**config.mk**
```make
export PLATFORM = ihp-sg13g2
export DESIGN_NAME = sram_arbiter_flat
export DESIGN_NICKNAME = d
export VERILOG_FILES = /design/src/rtl/sram_pkg.sv /design/src/rtl/sram_arbiter_if.sv /design/src/rtl/sram_wr_fifo.sv /design/src/rtl/sram_arbiter.sv /design/src/flat_wrapper.sv
export SDC_FILE = /design/constraint.sdc
export NUM_CORES = 1
export LEC_CHECK = 0
export BUFFER_PORTS_ARGS = -buffer_cell sg13g2_buf_4
export CAP_MARGIN = 10
export CORE_AREA = 18 18 187 206
export CTS_BUF_LIST = sg13g2_buf_2 sg13g2_buf_4 sg13g2_buf_8
export CTS_CLUSTER_SIZE = 5
export DETAILED_ROUTE_END_ITERATION = 16
export DIE_AREA = 0 0 205 224
export PLACE_DENSITY = 0.76
export SLEW_MARGIN = 40
export SYNTH_ARGS = -nofsm -noshare
export SYNTH_HDL_FRONTEND = slang
export SYNTH_SLANG_ARGS = --single-unit
```
**constraint.sdc**
```tcl
create_clock -name clk -period 1.2 [get_ports clk]
set_input_delay 0.24 -clock clk [delete_from_list [all_inputs] [get_ports clk]]
set_output_delay 0.24 -clock clk [all_outputs]
set_load 0.1 [all_outputs]
```
**src/rtl/sram_pkg.sv**
```systemverilog
// Shared widths, write-FIFO entry layout and arbiter state encoding for the SRAM arbiter slice.
// No logic of its own; imported by the interface, FIFO and arbiter.
// Level width covers FIFO depths up to 7 entries with the default 3-bit occupancy port.
package sram_pkg;

    localparam int SRAM_ADDR_W = 18;
    localparam int SRAM_DATA_W = 16;
    localparam int WR_LEVEL_W  = 3;

    // One buffered write: address in the upper bits, data in the lower 16 (34 bits total).
    typedef struct packed {
        logic [SRAM_ADDR_W-1:0] addr;
        logic [SRAM_DATA_W-1:0] data;
    } wr_entry_t;

    // Arbiter states. ISSUE_x is the single strobe cycle, WAIT_x covers the controller busy time.
    typedef enum logic [2:0] {
        ST_IDLE     = 3'd0,
        ST_ISSUE_RD = 3'd1,
        ST_ISSUE_WR = 3'd2,
        ST_WAIT_RD  = 3'd3,
        ST_WAIT_WR  = 3'd4
    } arb_state_t;

endpackage

```
**src/rtl/sram_arbiter_if.sv**
```systemverilog
// Bundles the read port, buffered write port and SRAM controller signals of the arbiter.
// No latency; pure wiring.
// slave = arbiter view; master = surrounding logic (requesters plus SRAM controller).
interface sram_arbiter_if;
    import sram_pkg::*;

    // Framebuffer read port
    logic                   rd_req;
    logic [SRAM_ADDR_W-1:0] rd_addr;
    logic                   rd_ack;
    logic [SRAM_DATA_W-1:0] rd_data;
    logic                   rd_valid;

    // Pen/pixel write port
    logic                   wr_valid;
    logic [SRAM_ADDR_W-1:0] wr_addr;
    logic [SRAM_DATA_W-1:0] wr_data;
    logic                   wr_ready;
    logic [WR_LEVEL_W-1:0]  wr_level;

    // SRAM controller side
    logic                   sram_write;
    logic                   sram_read;
    logic [SRAM_ADDR_W-1:0] sram_address;
    logic [SRAM_DATA_W-1:0] sram_data_write;
    logic [SRAM_DATA_W-1:0] sram_data_read;
    logic                   sram_ready;

    modport slave (
        input  rd_req, rd_addr, wr_valid, wr_addr, wr_data, sram_data_read, sram_ready,
        output rd_ack, rd_data, rd_valid, wr_ready, wr_level,
               sram_write, sram_read, sram_address, sram_data_write
    );

    modport master (
        output rd_req, rd_addr, wr_valid, wr_addr, wr_data, sram_data_read, sram_ready,
        input  rd_ack, rd_data, rd_valid, wr_ready, wr_level,
               sram_write, sram_read, sram_address, sram_data_write
    );

endinterface

```
**src/rtl/sram_wr_fifo.sv**
```systemverilog
// Synchronous FIFO buffering pending SRAM writes (address + data).
// Latency: a push is visible at the head one cycle later; dout is the current head, combinational.
// Backpressure: full blocks further pushes (dropped if attempted); pop on empty is ignored.
module sram_wr_fifo
    import sram_pkg::*;
#(
    parameter int DEPTH = 4,          // power of 2, at least 2, at most 2**LVL_W - 1
    parameter int LVL_W = WR_LEVEL_W
) (
    input  logic             clk,
    input  logic             reset,
    input  logic             push,
    input  logic             pop,
    input  wr_entry_t        din,
    output wr_entry_t        dout,
    output logic             full,
    output logic             empty,
    output logic [LVL_W-1:0] level
);

    localparam int               PTR_W    = $clog2(DEPTH);
    localparam logic [LVL_W-1:0] LVL_FULL = LVL_W'(DEPTH);

    wr_entry_t        r_mem [DEPTH];
    logic [PTR_W-1:0] r_wr_ptr;
    logic [PTR_W-1:0] r_rd_ptr;
    logic [LVL_W-1:0] r_count;

    logic w_push_ok;
    logic w_pop_ok;

    // Both qualifiers use pre-cycle occupancy, so a fresh push into an empty FIFO
    // cannot be popped in the same cycle and a push/pop pair at full is not allowed to push.
    assign full      = (r_count == LVL_FULL);
    assign empty     = (r_count == '0);
    assign level     = r_count;
    assign dout      = r_mem[r_rd_ptr];
    assign w_push_ok = push && !full;
    assign w_pop_ok  = pop && !empty;

    // Entry storage; contents need no reset because occupancy gates every read.
    always_ff @(posedge clk) begin
        if (w_push_ok) begin
            r_mem[r_wr_ptr] <= din;
        end
    end

    // Pointers wrap naturally at the power-of-2 depth; count tracks occupancy.
    always_ff @(posedge clk) begin
        if (reset) begin
            r_wr_ptr <= '0;
            r_rd_ptr <= '0;
            r_count  <= '0;
        end else begin
            if (w_push_ok) begin
                r_wr_ptr <= r_wr_ptr + PTR_W'(1);
            end
            if (w_pop_ok) begin
                r_rd_ptr <= r_rd_ptr + PTR_W'(1);
            end
            case ({w_push_ok, w_pop_ok})
                2'b10:   r_count <= r_count + LVL_W'(1);
                2'b01:   r_count <= r_count - LVL_W'(1);
                default: r_count <= r_count;
            endcase
        end
    end

endmodule

```
**src/rtl/sram_arbiter.sv**
```systemverilog
// Shares one SRAM controller between a latency-critical read port and a FIFO-buffered write port.
// Latency: read ack in the grant cycle T, strobe at T+1, rd_valid at T+5; one SRAM op in flight.
// Backpressure: rd_req is held until rd_ack; writes stall on wr_ready=0 when the FIFO is full.
module sram_arbiter
    import sram_pkg::*;
#(
    parameter int WR_FIFO_DEPTH = 4,
    parameter int MAX_RD_STREAK = 8
) (
    input  logic          clk,
    input  logic          reset,
    sram_arbiter_if.slave bus
);

    localparam int                  STREAK_W   = $clog2(MAX_RD_STREAK + 1);
    localparam logic [STREAK_W-1:0] STREAK_MAX = STREAK_W'(MAX_RD_STREAK);

    arb_state_t             r_state;
    logic                   r_settle;
    logic                   r_sram_read;
    logic                   r_sram_write;
    logic [SRAM_ADDR_W-1:0] r_sram_address;
    logic [SRAM_DATA_W-1:0] r_sram_data_write;
    logic [SRAM_DATA_W-1:0] r_rd_data;
    logic                   r_rd_valid;
    logic [STREAK_W-1:0]    r_streak;

    wr_entry_t              w_fifo_din;
    wr_entry_t              w_fifo_head;
    logic                   w_fifo_full;
    logic                   w_fifo_empty;
    logic [WR_LEVEL_W-1:0]  w_fifo_level;
    logic                   w_idle_go;
    logic                   w_force_wr;
    logic                   w_grant_rd;
    logic                   w_grant_wr;

    assign w_fifo_din = '{addr: bus.wr_addr, data: bus.wr_data};

    sram_wr_fifo #(
        .DEPTH (WR_FIFO_DEPTH),
        .LVL_W (WR_LEVEL_W)
    ) u_wr_fifo (
        .clk   (clk),
        .reset (reset),
        .push  (bus.wr_valid),
        .pop   (w_grant_wr),
        .din   (w_fifo_din),
        .dout  (w_fifo_head),
        .full  (w_fifo_full),
        .empty (w_fifo_empty),
        .level (w_fifo_level)
    );

    // Grant decision, made only from IDLE with the controller idle. A full streak with a
    // write pending overrides reads; otherwise reads win and writes take the idle slots.
    assign w_idle_go  = !reset && (r_state == ST_IDLE) && bus.sram_ready;
    assign w_force_wr = !w_fifo_empty && (r_streak == STREAK_MAX);
    assign w_grant_rd = w_idle_go && bus.rd_req && !w_force_wr;
    assign w_grant_wr = w_idle_go && !w_fifo_empty && (w_force_wr || !bus.rd_req);

    // rd_ack is the grant itself so the requester sees acceptance in the grant cycle.
    assign bus.rd_ack          = w_grant_rd;
    assign bus.rd_data         = r_rd_data;
    assign bus.rd_valid        = r_rd_valid;
    assign bus.wr_ready        = !w_fifo_full;
    assign bus.wr_level        = w_fifo_level;
    assign bus.sram_read       = r_sram_read;
    assign bus.sram_write      = r_sram_write;
    assign bus.sram_address    = r_sram_address;
    assign bus.sram_data_write = r_sram_data_write;

    // Arbiter FSM with registered strobes: a strobe is set on entry to ISSUE_x and cleared
    // on leaving it, so it is high exactly while the FSM sits in ISSUE_x.
    always_ff @(posedge clk) begin
        if (reset) begin
            r_state           <= ST_IDLE;
            r_settle          <= 1'b0;
            r_sram_read       <= 1'b0;
            r_sram_write      <= 1'b0;
            r_sram_address    <= '0;
            r_sram_data_write <= '0;
            r_rd_data         <= '0;
            r_rd_valid        <= 1'b0;
        end else begin
            r_rd_valid   <= 1'b0;
            r_sram_read  <= 1'b0;
            r_sram_write <= 1'b0;
            case (r_state)
                ST_IDLE: begin
                    if (w_grant_rd) begin
                        r_sram_address <= bus.rd_addr;
                        r_sram_read    <= 1'b1;
                        r_state        <= ST_ISSUE_RD;
                    end else if (w_grant_wr) begin
                        r_sram_address    <= w_fifo_head.addr;
                        r_sram_data_write <= w_fifo_head.data;
                        r_sram_write      <= 1'b1;
                        r_state           <= ST_ISSUE_WR;
                    end
                end
                ST_ISSUE_RD: begin
                    r_settle <= 1'b1;
                    r_state  <= ST_WAIT_RD;
                end
                ST_ISSUE_WR: begin
                    r_settle <= 1'b1;
                    r_state  <= ST_WAIT_WR;
                end
                // The first WAIT cycle is skipped: the controller still shows the stale
                // ready from before it registered the strobe.
                ST_WAIT_RD: begin
                    if (r_settle) begin
                        r_settle <= 1'b0;
                    end else if (bus.sram_ready) begin
                        r_rd_data  <= bus.sram_data_read;
                        r_rd_valid <= 1'b1;
                        r_state    <= ST_IDLE;
                    end
                end
                ST_WAIT_WR: begin
                    if (r_settle) begin
                        r_settle <= 1'b0;
                    end else if (bus.sram_ready) begin
                        r_state <= ST_IDLE;
                    end
                end
                default: begin
                    r_state <= ST_IDLE;
                end
            endcase
        end
    end

    // Read streak: counts reads granted while writes wait; any write grant or an empty
    // FIFO resets it, and it holds at the limit until the forced write goes out.
    always_ff @(posedge clk) begin
        if (reset) begin
            r_streak <= '0;
        end else if (w_fifo_empty || w_grant_wr) begin
            r_streak <= '0;
        end else if (w_grant_rd && (r_streak != STREAK_MAX)) begin
            r_streak <= r_streak + STREAK_W'(1);
        end
    end

endmodule

```
**src/flat_wrapper.sv**
```systemverilog
// flat-port wrapper written by rule: the top's interface ports become plain ports
module sram_arbiter_flat import sram_pkg::*;
#(
    parameter int WR_FIFO_DEPTH = 4,
    parameter int MAX_RD_STREAK = 8
)
  (clk, reset, bus_rd_req, bus_rd_addr, bus_wr_valid, bus_wr_addr, bus_wr_data, bus_sram_data_read, bus_sram_ready, bus_rd_ack, bus_rd_data, bus_rd_valid, bus_wr_ready, bus_wr_level, bus_sram_write, bus_sram_read, bus_sram_address, bus_sram_data_write);
  sram_arbiter_if bus_i ();
  input  logic clk;
  input  logic reset;
  input wire logic [$bits(bus_i.rd_req)-1:0] bus_rd_req;
  input wire logic [$bits(bus_i.rd_addr)-1:0] bus_rd_addr;
  input wire logic [$bits(bus_i.wr_valid)-1:0] bus_wr_valid;
  input wire logic [$bits(bus_i.wr_addr)-1:0] bus_wr_addr;
  input wire logic [$bits(bus_i.wr_data)-1:0] bus_wr_data;
  input wire logic [$bits(bus_i.sram_data_read)-1:0] bus_sram_data_read;
  input wire logic [$bits(bus_i.sram_ready)-1:0] bus_sram_ready;
  output wire logic [$bits(bus_i.rd_ack)-1:0] bus_rd_ack;
  output wire logic [$bits(bus_i.rd_data)-1:0] bus_rd_data;
  output wire logic [$bits(bus_i.rd_valid)-1:0] bus_rd_valid;
  output wire logic [$bits(bus_i.wr_ready)-1:0] bus_wr_ready;
  output wire logic [$bits(bus_i.wr_level)-1:0] bus_wr_level;
  output wire logic [$bits(bus_i.sram_write)-1:0] bus_sram_write;
  output wire logic [$bits(bus_i.sram_read)-1:0] bus_sram_read;
  output wire logic [$bits(bus_i.sram_address)-1:0] bus_sram_address;
  output wire logic [$bits(bus_i.sram_data_write)-1:0] bus_sram_data_write;
  assign bus_i.rd_req = bus_rd_req;
  assign bus_i.rd_addr = bus_rd_addr;
  assign bus_i.wr_valid = bus_wr_valid;
  assign bus_i.wr_addr = bus_wr_addr;
  assign bus_i.wr_data = bus_wr_data;
  assign bus_i.sram_data_read = bus_sram_data_read;
  assign bus_i.sram_ready = bus_sram_ready;
  assign bus_rd_ack = bus_i.rd_ack;
  assign bus_rd_data = bus_i.rd_data;
  assign bus_rd_valid = bus_i.rd_valid;
  assign bus_wr_ready = bus_i.wr_ready;
  assign bus_wr_level = bus_i.wr_level;
  assign bus_sram_write = bus_i.sram_write;
  assign bus_sram_read = bus_i.sram_read;
  assign bus_sram_address = bus_i.sram_address;
  assign bus_sram_data_write = bus_i.sram_data_write;
  sram_arbiter #(.WR_FIFO_DEPTH(WR_FIFO_DEPTH), .MAX_RD_STREAK(MAX_RD_STREAK)) u_core (.clk(clk), .reset(reset), .bus(bus_i));
endmodule
```
==> flow_summary.yaml, run 1 <==
floorplanning:
  die_w_um: 205
  die-area_um2: 45900
  fp-row-count: 49
  nWellTaps: 0
  io_pins: 131
  start_util_pct: 54.2
  die-height_um: 224
  fp.coreArea_um2: 31200
grt:
  gr-total-overflow: 0
  grt_usage_pct: 8.44
  grt_pass1_wl_um: 45400
  grt_max_degree: 9
  antenna_found_initial: 0
  grt_pass1_vias: 6529
detailed_routing:
  avgRoutedWirePerCell_um: 26.0
  drt_wl_total_um: 29600
  vias: 5961
  metal2_length_um: 16100
  postRouteAntennaNets: 0
  drc: 0
  dr_wl_metal3_um: 13400
  drt_pass1_iterations: 4
  via_per_inst: 5.24
  wl_metal4_um: 131
  first_iter_violations: 210
power_and_ir_drop:
  ir_worst_vdd_uv: 8300
  leakage_nw: 723
  cellPowerDensity_nw_per_um2: 838
timing:
  rsz0062_at_grt: "true"
  max_slew_margin_pct: 91.5
  drv_fanout: 0
  drv_slew: 0
  setup_viol: 144
  hold_viol: 0
  fin_crit_sh_pct: 107
  max_freq_mhz: 776
  fin_crit_ns: 1.29
  tightest_slew_ns: 0.214
  finalWorstSetupSlack_ns: -0.0887
  whs_ns: 0.130
  clock_skew_ns: 0.00993
critical_path:
  required_ns: 0.96
  worst-setup-path-type: "flop to output port"
  start_kind: "flop"
  critPathCaptureType: "output port"
  cp_max_fo: 3
  rrSetupSlack_ns: -0.08
  crit_arrival_ns: 1.05
  crit_path_start: "u_core.u_wr_fifo.level[0]$_SDFFE_PP0P_"
  worst_r2r_startpoint: "u_core.u_wr_fifo.level[0]$_SDFFE_PP0P_"
cells_and_area:
  num_antenna_cells: 0
  drive_above_1_share_pct: 28.6
  final_area_um2: 22900
  fin_nets: 1200
  fill_cells: 1273
  synthToLayoutAreaGrowth_pct: 35.4
  finalNonFillerCells: 1137
synth:
  synthCells: 669
  yosys-top-cells-count: "206 x dfrbpq_1, 136 x mux2_1, 58 x nand2_1"
  yosys_warnings: 1
  synth_top_cell_by_area: "dfrbpq_1"
  synth.most_common_cell: "dfrbpq_1"
  ys_seq_area_share_pct: 59.7
  synth_area_um2: 16900
  ys_ff_latch: 206
  synth_cell_type_count: 35
  synth_area_leaders: "dfrbpq_1 60%, mux2_1 15%, mux4_1 7.7%, nand2_1 2.5%, buf_8 1.5%"
  synthDominantCellAreaShare_pct: 59.7
  syn_area_per_cell_um2: 25.3
  synth_ff_type: "dfrbpq_1"
run_status:
  violations: "setup timing"
  status: "finished, violations left"
clock_tree:
  cts_tree: "built"
  ctsHoldBuffers: 0
  clkLatencyLatePin_ns: 0.28
  clock_sinks: 206
  numCtsBuffers: 51
  clockRootBuffer: "buf_8"
  clockBufferDepth: 3
  ctsHtreeMaxLevel: 3
  clkTransAtPathRegs_ns: 0.03
placement:
  dp_cells: 1037
  gp_congestion: 0.491
  placed_area_um2: 20600
  port_buffers: 130
  place_hpwl_um: 21700
run:
  max_cap_viol_count: 0
hold_path:
  hp-class: "primary input to flop"
  hold_path.startpoint: "bus_sram_data_read[2]"
layout by cell type (no fill, tap or decap), types with 7 or more instances in the layout:
cell and n:
nor2_1 9, mux2_1 136, mux4_1 34, o21ai_1 23, buf_2 17, inv_1 25
a22oi_1 19, tiehi 206, dfrbpq_1 199, nand3_1 10, nand2_2 26, buf_1 46
buf_4 139, nand2_1 48, dfrbpq_2 7, a21oi_1 24, buf_8 103, a21oi_2 18
stage by stage:
step                      setup WS [ns]  TNS [ns]  power (W)  utilization [%]
after floorplan                 -0.0371     -1.53     0.0129                -
after global placement          0.00828         0     0.0135             66.0
after detailed placement        -0.0612    -0.985     0.0135             66.0
after CTS                       -0.0682    -0.454     0.0192             71.0
after global routing             -0.194    -16.49     0.0198             73.4
final                           -0.0887     -6.26     0.0192             73.4
routing by layer:
layer | global-route usage (%) | vias to the layer above | part of all wire [%]
Metal2 | 20.7 | 2613 | 54
Metal3 | 13.8 | 38 | 45
Metal1 | - | 3310 | -
Metal4 | 0 | 0 | 0.44
Metal5 | 0 | - | 0
timing repair:
item                                    CTS  global route
resized for setup                         8            74
pin swaps                                 4            16
endpoints found under the hold margin     0             0
endpoints found under the setup margin    9           162
setup buffers                            13            25
cell type report:
cell class	count	area, um2	area share [%]
clock buffer	62	1400	6.13
clock inverter	1	5.44	0.0238
inverter	26	183	0.800
multi-input combinational	387	5910	25.8
sequential	206	10100	44.1
tie	206	1500	6.53
timing repair buffer	249	3800	16.6
power breakdown:
| group | internal, W | switching (W) | total (W) |
|---|---|---|---|
| combinational | 0.00125 | 0.000958 | 0.00221 |
| clock | 0.00360 | 0.00199 | 0.00559 |
| sequential | 0.0110 | 0.000445 | 0.0114 |
critical path, stage by stage, from the launching register on:
cell and delay, ns:
dfrbpq_2 0.19, or3_1 0.17, nand3_1 0.06, nand3_1 0.12, buf_8 0.12, inv_8 0.03
buf_16 0.08
flip-flops by register name, summed over array words and instances (netlist names), 3 cells and up, named ones only:
register	flops
u_core.bus.sram_data_write	16
u_core.bus.rd_data	16
u_core.u_wr_fifo.level	3
u_core.u_wr_fifo.r_mem	136
u_core.bus.sram_address	18
u_core.r_state	3
u_core.r_streak	4
worst paths after layout:
| check | end | cells past startpoint |
|---|---|---|
| min reg2reg | u_core.bus.rd_data[7]$_SDFFE_PP0P_ | 2 |
| max reg2reg | u_core.u_wr_fifo.r_mem[0][12]$_DFFE_PP_ | 9 |
| min | u_core.bus.rd_data[2]$_SDFFE_PP0P_ | 3 |
| max | bus_rd_ack | 6 |
logic make-up (layout without fill, tap and decap cells):
group / after synthesis / after routing / share of synthesized area [%]
DFF: 206 / 206 / 59.7
muxes: 170 / 170 / 22.2
and+or+nand+nor: 124 / 124 / 6.37
AOI/OAI and AO/OA: 87 / 87 / 5.46
buffers and inverters: 75 / 338 / 5.71
xor gates and xnor gates: 6 / 6 / 0.515
other: 1 / 206 / 0.0429
No activity file was read; power rests on OpenSTA's default activity.
==> run 2, diff against run 1 <==
ABC_AREA = 1   (was unset)
CORE_AREA = 18 18 189 209   (was 18 18 187 206)
DIE_AREA = 0 0 207 227   (was 0 0 205 224)
==> run 2 against run 1 <==
The run still ends with setup timing unresolved; design area is 13% higher; sequential share of layout area is 5.0 points lower; synthesized cell count is 53% higher; critical path type is now flop to flop.
==> flow_summary.yaml, run 2 <==
detailed_routing:
  vias: 8780
  first_iter_violations: 485
  drt_wl_total_um: 40000
  drc: 0
  via_per_inst: 5.69
  postRouteAntennaNets: 0
  drt_pass1_iterations: 5
  avgRoutedWirePerCell_um: 25.9
synth:
  synth_comb_area_leader: "compound AO/OA/AOI/OAI gates"
  synth-simple-area-share_pct: 13.5
  synth.most_common_cell: "dfrbpq_1"
  synthDominantCellAreaShare_pct: 57.8
  synth_area_leaders: "dfrbpq_1 58%, o21ai_1 9.6%, a21oi_1 7.4%, nand2_1 6.9%, inv_1 2.6%"
  synth_top_cell_by_area: "dfrbpq_1"
  yosys_warnings: 1
  synthCells: 1024
  synth-compound-area-share_pct: 19.1
  yosys-top-cells-count: "206 x dfrbpq_1, 184 x o21ai_1, 167 x nand2_1"
  synth_cell_type_count: 30
  synth_ff_type: "dfrbpq_1"
  ys_seq_area_share_pct: 57.8
  synth_area_um2: 17500
  yosys-mux-area-fraction_pct: 1.66
  syn_area_per_cell_um2: 17.1
  synthXorXnorAreaFrac_pct: 0.0831
  ys_ff_latch: 206
timing:
  max_freq_mhz: 741
  setup_viol: 163
  fin_crit_sh_pct: 113
  drv_fanout: 0
  tightest_slew_ns: 0.215
  fin_crit_ns: 1.35
  clock_skew_ns: 0.00784
  max_slew_margin_pct: 91.4
  hold_viol: 0
  drv_slew: 0
  rsz0062_at_grt: "true"
  finalWorstSetupSlack_ns: -0.150
  whs_ns: 0.161
power_and_ir_drop:
  clockPowerShare_pct: 26.2
  ir_worst_vdd_uv: 15000
  power_switching_w: 0.00496
  p_comb_share_pct: 18.6
  leakage_nw: 664
  cellPowerDensity_nw_per_um2: 844
  p_seq_share_pct: 55.2
  p_sw_share_pct: 22.7
  internal-power_w: 0.0168
clock_tree:
  clock_sinks: 206
  numCtsBuffers: 51
  ctsHtreeMaxLevel: 3
  clkLatencyLatePin_ns: 0.29
  clockRootBuffer: "buf_8"
  cts_tree: "built"
  clockBufferDepth: 3
  clkTransAtPathRegs_ns: 0.03
grt:
  grt_pass1_vias: 8512
  antenna_found_initial: 0
  gr-total-overflow: 0
  grt_usage_pct: 9.68
  grt_pass1_wl_um: 54000
  grt_max_degree: 9
cells_and_area:
  final_cell_mix: "206 x tiehi, 196 x dfrbpq_1, 184 x o21ai_1"
  fin_nets: 1603
  regMostFlops: "u_core.u_wr_fifo.r_mem"
  largest_reg_flops: 136
  fill_cells: 1119
  final_common_cell: "tiehi"
  drive_above_1_share_pct: 31.3
  final_area_um2: 25800
  synthToLayoutAreaGrowth_pct: 47.9
  num_antenna_cells: 0
floorplanning:
  fp.coreArea_um2: 32200
  nWellTaps: 0
  start_util_pct: 54.2
  die-height_um: 227
  fp-row-count: 50
  die-area_um2: 47000
  die_w_um: 207
  io_pins: 131
critical_path:
  critPathCaptureType: "flop"
  crit_arrival_ns: 1.49
  cp_max_fo: 8
  worst-setup-path-type: "flop to flop"
  start_kind: "flop"
  required_ns: 1.34
placement:
  place_hpwl_um: 26000
  gp_congestion: 0.466
  port_buffers: 130
  placed_area_um2: 21400
run:
  max_cap_viol_count: 0
hold_path:
  hp-class: "primary input to flop"
run_status:
  status: "finished, violations left"
  violations: "setup timing"
-- run 2: changes by cell type after synthesis, sizes merged, moves of 24 or more --
cell and delta:
nor3 +24, nand2 +113, inv +61, buf +25
mux2 -120, o21ai +161, a21oi +100, mux4 -34
-- run 2: cell families (layout without fill, tap and decap cells) --
kind of cell / count (synthesis) / after routing
buffers and inverters: 161 / 475
and+or+nand+nor: 282 / 282
AOI/OAI and AO/OA: 357 / 357
DFF: 206 / 206
other: 1 / 206
xor gates and xnor gates: 1 / 1
muxes: 16 / 16
-- run 2: worst paths after layout --
check	startpoint	end	slack, ns	cells after the start
hold / removal	bus_sram_data_read[12]	u_core.bus.rd_data[12]$_SDFFE_PP0P_	0.16	3
setup reg to reg	u_core.u_wr_fifo.level[0]$_SDFFE_PP0P_	u_core.u_wr_fifo.r_mem[1][3]$_DFFE_PP_	-0.15	11
hold reg to reg	u_core.u_wr_fifo.r_mem[1][32]$_DFFE_PP_	u_core.u_wr_fifo.r_mem[1][32]$_DFFE_PP_	0.28	2
setup / recovery	u_core.u_wr_fifo.level[0]$_SDFFE_PP0P_	u_core.u_wr_fifo.r_mem[1][3]$_DFFE_PP_	-0.15	11
-- run 2: routing by layer --
layer / part of all wire [%] / wire (um) / global-route usage (%) / vias to the layer above
Metal5: 0.14 / 55 / 0 / -
Metal4: 3.6 / 1440 / 0.122 / 5
Metal3: 43 / 17200 / 16.1 / 247
Metal2: 53 / 21300 / 23.2 / 4107
Metal1: - / - / - / 4421
-- run 2: final cells by class --
class | count | area (um2) | area share, %
Inverter | 87 | 508 | 1.97
Tie cell | 206 | 1500 | 5.79
Timing Repair Buffer | 322 | 5790 | 22.4
Sequential cell | 206 | 10100 | 39.1
Clock inverter | 1 | 5.44 | 0.0211
Clock buffer | 65 | 1430 | 5.54
Multi-Input combinational cell | 656 | 6490 | 25.1
-- run 2: power groups by stage --
stage	Clock (W)	Combinational, W	Sequential (W)
6_report	0.00570	0.00405	0.0120
5_1_grt	0.00599	0.00437	0.0121
4_1_cts	0.00568	0.00326	0.0119
3_5_place_dp	0	0.00309	0.0120
3_3_place_gp	0	0.00300	0.0119
2_1_floorplan	0	0.00173	0.0124
-- run 2: critical path: stages (launching register included) --
cell and delay (ns):
dfrbpq_2 0.21, buf_8 0.08, nor2_2 0.03, buf_1 0.07, nand2_2 0.05, nand2_2 0.11
nor2_2 0.14, nand2_2 0.10, buf_8 0.13, buf_16 0.09, buf_16 0.07, o21ai_1 0.12
-- run 2: repair_timing --
item	4_1_cts	5_1_grt
setup buffers	30	25
hold buffers	0	0
setup endpoints to repair	103	187
gates resized for setup	61	261
pin swaps	11	46
-- run 2: metrics by stage --
step	util, %	total power [W]	cells	setup TNS, ns	worst slack, ns
2_1_floorplan	-	0.0141	1229	-31.31	-0.241
3_3_place_gp	66.4	0.0149	1428	-0.568	-0.0846
3_5_place_dp	66.5	0.0151	1431	-3.47	-0.135
4_1_cts	72.7	0.0208	1525	-1.29	-0.123
5_1_grt	80.2	0.0225	1543	-23.53	-0.217
6_report	80.2	0.0218	1543	-10.59	-0.150
==> run 3, diff against run 2 <==
CORE_AREA = 24 24 195 215   (was 18 18 189 209)
DIE_AREA = 0 0 219 239   (was 0 0 207 227)
clock period = 1.7 ns   (was 1.2 ns; I/O delays follow)
==> run 3 against run 2 <==
The run now ends clean; utilization is 9.9 points lower; clock skew grew 0.0027 ns; sequential share of layout area is 6.2 points higher; largest cell class unchanged.
==> flow_summary.yaml, run 3 (synthesis gave the netlist of run 2 again) <==
timing:
  max_slew_margin_pct: 86.1
  tightest_slew_ns: 0.349
  tns_ns: 0
  clock_skew_ns: 0.0105
  setup_viol: 0
  hold_viol: 0
  fin_crit_sh_pct: 92.3
  drv_slew: 0
  rsz0062_at_grt: "false"
  fin_crit_ns: 1.57
  max_freq_mhz: 637
  drv_fanout: 0
detailed_routing:
  drc: 0
  drt_pass1_iterations: 5
  first_iter_violations: 314
  postRouteAntennaNets: 0
  vias: 7938
  via_per_inst: 5.46
  avgRoutedWirePerCell_um: 23.7
  drt_wl_total_um: 34400
power_and_ir_drop:
  leakage_nw: 738
  ir_worst_vdd_uv: 20600
  finalPower_w: 0.0144
  cellPowerDensity_nw_per_um2: 647
run:
  max_cap_viol_count: 0
clock_tree:
  cts_tree: "built"
  cts_setup_buffers: 0
  clockBufferDepth: 3
  clkLatencyLatePin_ns: 0.29
  clock_sinks: 206
  ctsHtreeMaxLevel: 3
  clockRootBuffer: "buf_8"
  numCtsBuffers: 51
  clkTransAtPathRegs_ns: 0.03
  ctsHoldBuffers: 0
grt:
  grt_max_degree: 9
  grt_pass1_wl_um: 54100
  antenna_found_initial: 0
  grt_pass1_vias: 8383
  gr-total-overflow: 0
  grt_usage_pct: 8.72
critical_path:
  max_stage_delay_ns: 0.22
  crit_arrival_ns: 1.23
  crit_path_start: "u_core.u_wr_fifo.level[0]$_SDFFE_PP0P_"
  rr_worst_depth: 8
  cp_num_buf_inv: 1
  worstSetupPathDepth: 6
  required_ns: 1.36
  crit_path_frequent_cell: "nand2_2"
  cp_max_fo: 5
  rrSetupSlack_ns: 0.21
  critPathCaptureType: "output port"
  worst_r2r_startpoint: "u_core.u_wr_fifo.level[0]$_SDFFE_PP0P_"
  critPathSlowestCell: "dfrbpq_1"
  path_cells: "nor2_2, nand2_2, nand2_2, nand2_2, nor2_2, buf_8"
  crit_family: "simple AND/OR/NAND/NOR gates"
  worst-setup-path-type: "flop to output port"
  start_kind: "flop"
  crit_path_end: "bus_rd_ack"
  timing.rr.end: "u_core.u_wr_fifo.r_mem[2][3]$_DFFE_PP_"
floorplanning:
  die_w_um: 219
  nWellTaps: 0
  io_pins: 131
  start_util_pct: 55.2
  die-height_um: 239
  die-area_um2: 52300
  fp-row-count: 49
  fp.coreArea_um2: 31700
cells_and_area:
  final_area_um2: 22200
  drive_above_1_share_pct: 17.9
  synthToLayoutAreaGrowth_pct: 27.3
  fin_nets: 1521
  largest_reg_flops: 136
  final_cell_mix: "206 x dfrbpq_1, 206 x tiehi, 184 x o21ai_1"
  regMostFlops: "u_core.u_wr_fifo.r_mem"
  num_antenna_cells: 0
placement:
  placed_area_um2: 20900
  port_buffers: 130
  gp_congestion: 0.566
  place_hpwl_um: 26800
run_status:
  status: "complete, no violations"
hold_path:
  hp-class: "primary input to flop"
==> run 3: layer usage <==
metal   wire length, um  global-route usage (%)  vias to the layer above  share of wire [%]
Metal1                -                       -                     4233                  -
Metal2            17000                    19.9                     3601                 49
Metal3            17000                    15.4                      104                 49
Metal4              481                  0.0581                        0                1.4
Metal5                0                       0                        -                  0
==> run 3: area by class of cell <==
class                           instances  area (um2)
Multi-Input combinational cell        656        6000
Clock inverter                          1        5.44
Fill cell                            1460        9410
Sequential cell                       206       10100
Tie cell                              206        1500
Inverter                               87         494
Clock buffer                           58        1370
Timing Repair Buffer                  240        2790
==> run 3: worst min path at each step <==
stage	slack [ns]	to	from	cells past startpoint
global placement	0.28	u_core.u_wr_fifo.r_mem[1][6]$_DFFE_PP_	u_core.u_wr_fifo.r_mem[1][6]$_DFFE_PP_	2
global route	0.22	u_core.bus.sram_read$_SDFF_PP0_	bus_rd_req	3
CTS	0.22	u_core.bus.sram_read$_SDFF_PP0_	bus_rd_req	3
floorplan	0.27	u_core.u_wr_fifo.r_mem[3][0]$_DFFE_PP_	u_core.u_wr_fifo.r_mem[3][0]$_DFFE_PP_	2
detailed placement	0.28	u_core.bus.rd_data[10]$_SDFFE_PP0P_	u_core.bus.rd_data[10]$_SDFFE_PP0P_	2
finish	0.25	u_core.bus.sram_read$_SDFF_PP0_	bus_rd_req	3
==> run 3: stage by stage <==
stage	setup slack (ns)	hold slack (ns)	std cells	utilization, %
floorplan	0.0654	0.267	1229	-
detailed placement	0.166	0.280	1395	65.9
CTS	0.0598	0.225	1454	70.3
finish	0.131	0.246	1454	70.3
global route	0.0298	0.224	1454	70.3
global placement	0.197	0.277	1395	65.9
==> run 3: where the power goes <==
part / switching, W / internal (W)
Sequential: 0.000383 / 0.00802
Clock: 0.00140 / 0.00250
Combinational: 0.00133 / 0.000767
Total: 0.00312 / 0.0113
==> run 3: worst reg2reg max path, stage by stage (launching register included) <==
cell      delay [ns]
dfrbpq_1        0.24
nor2_2          0.11
nand2_2         0.05
nand2_2         0.11
inv_2           0.10
nand3_1         0.32
buf_2           0.21
buf_2           0.14
o21ai_1         0.09
==> run 3: what timing repair did <==
action | 4_1_cts | 5_1_grt
endpoints found under the setup margin | 0 | 1
endpoints found under the hold margin | 0 | 0
resized for setup | 0 | 1
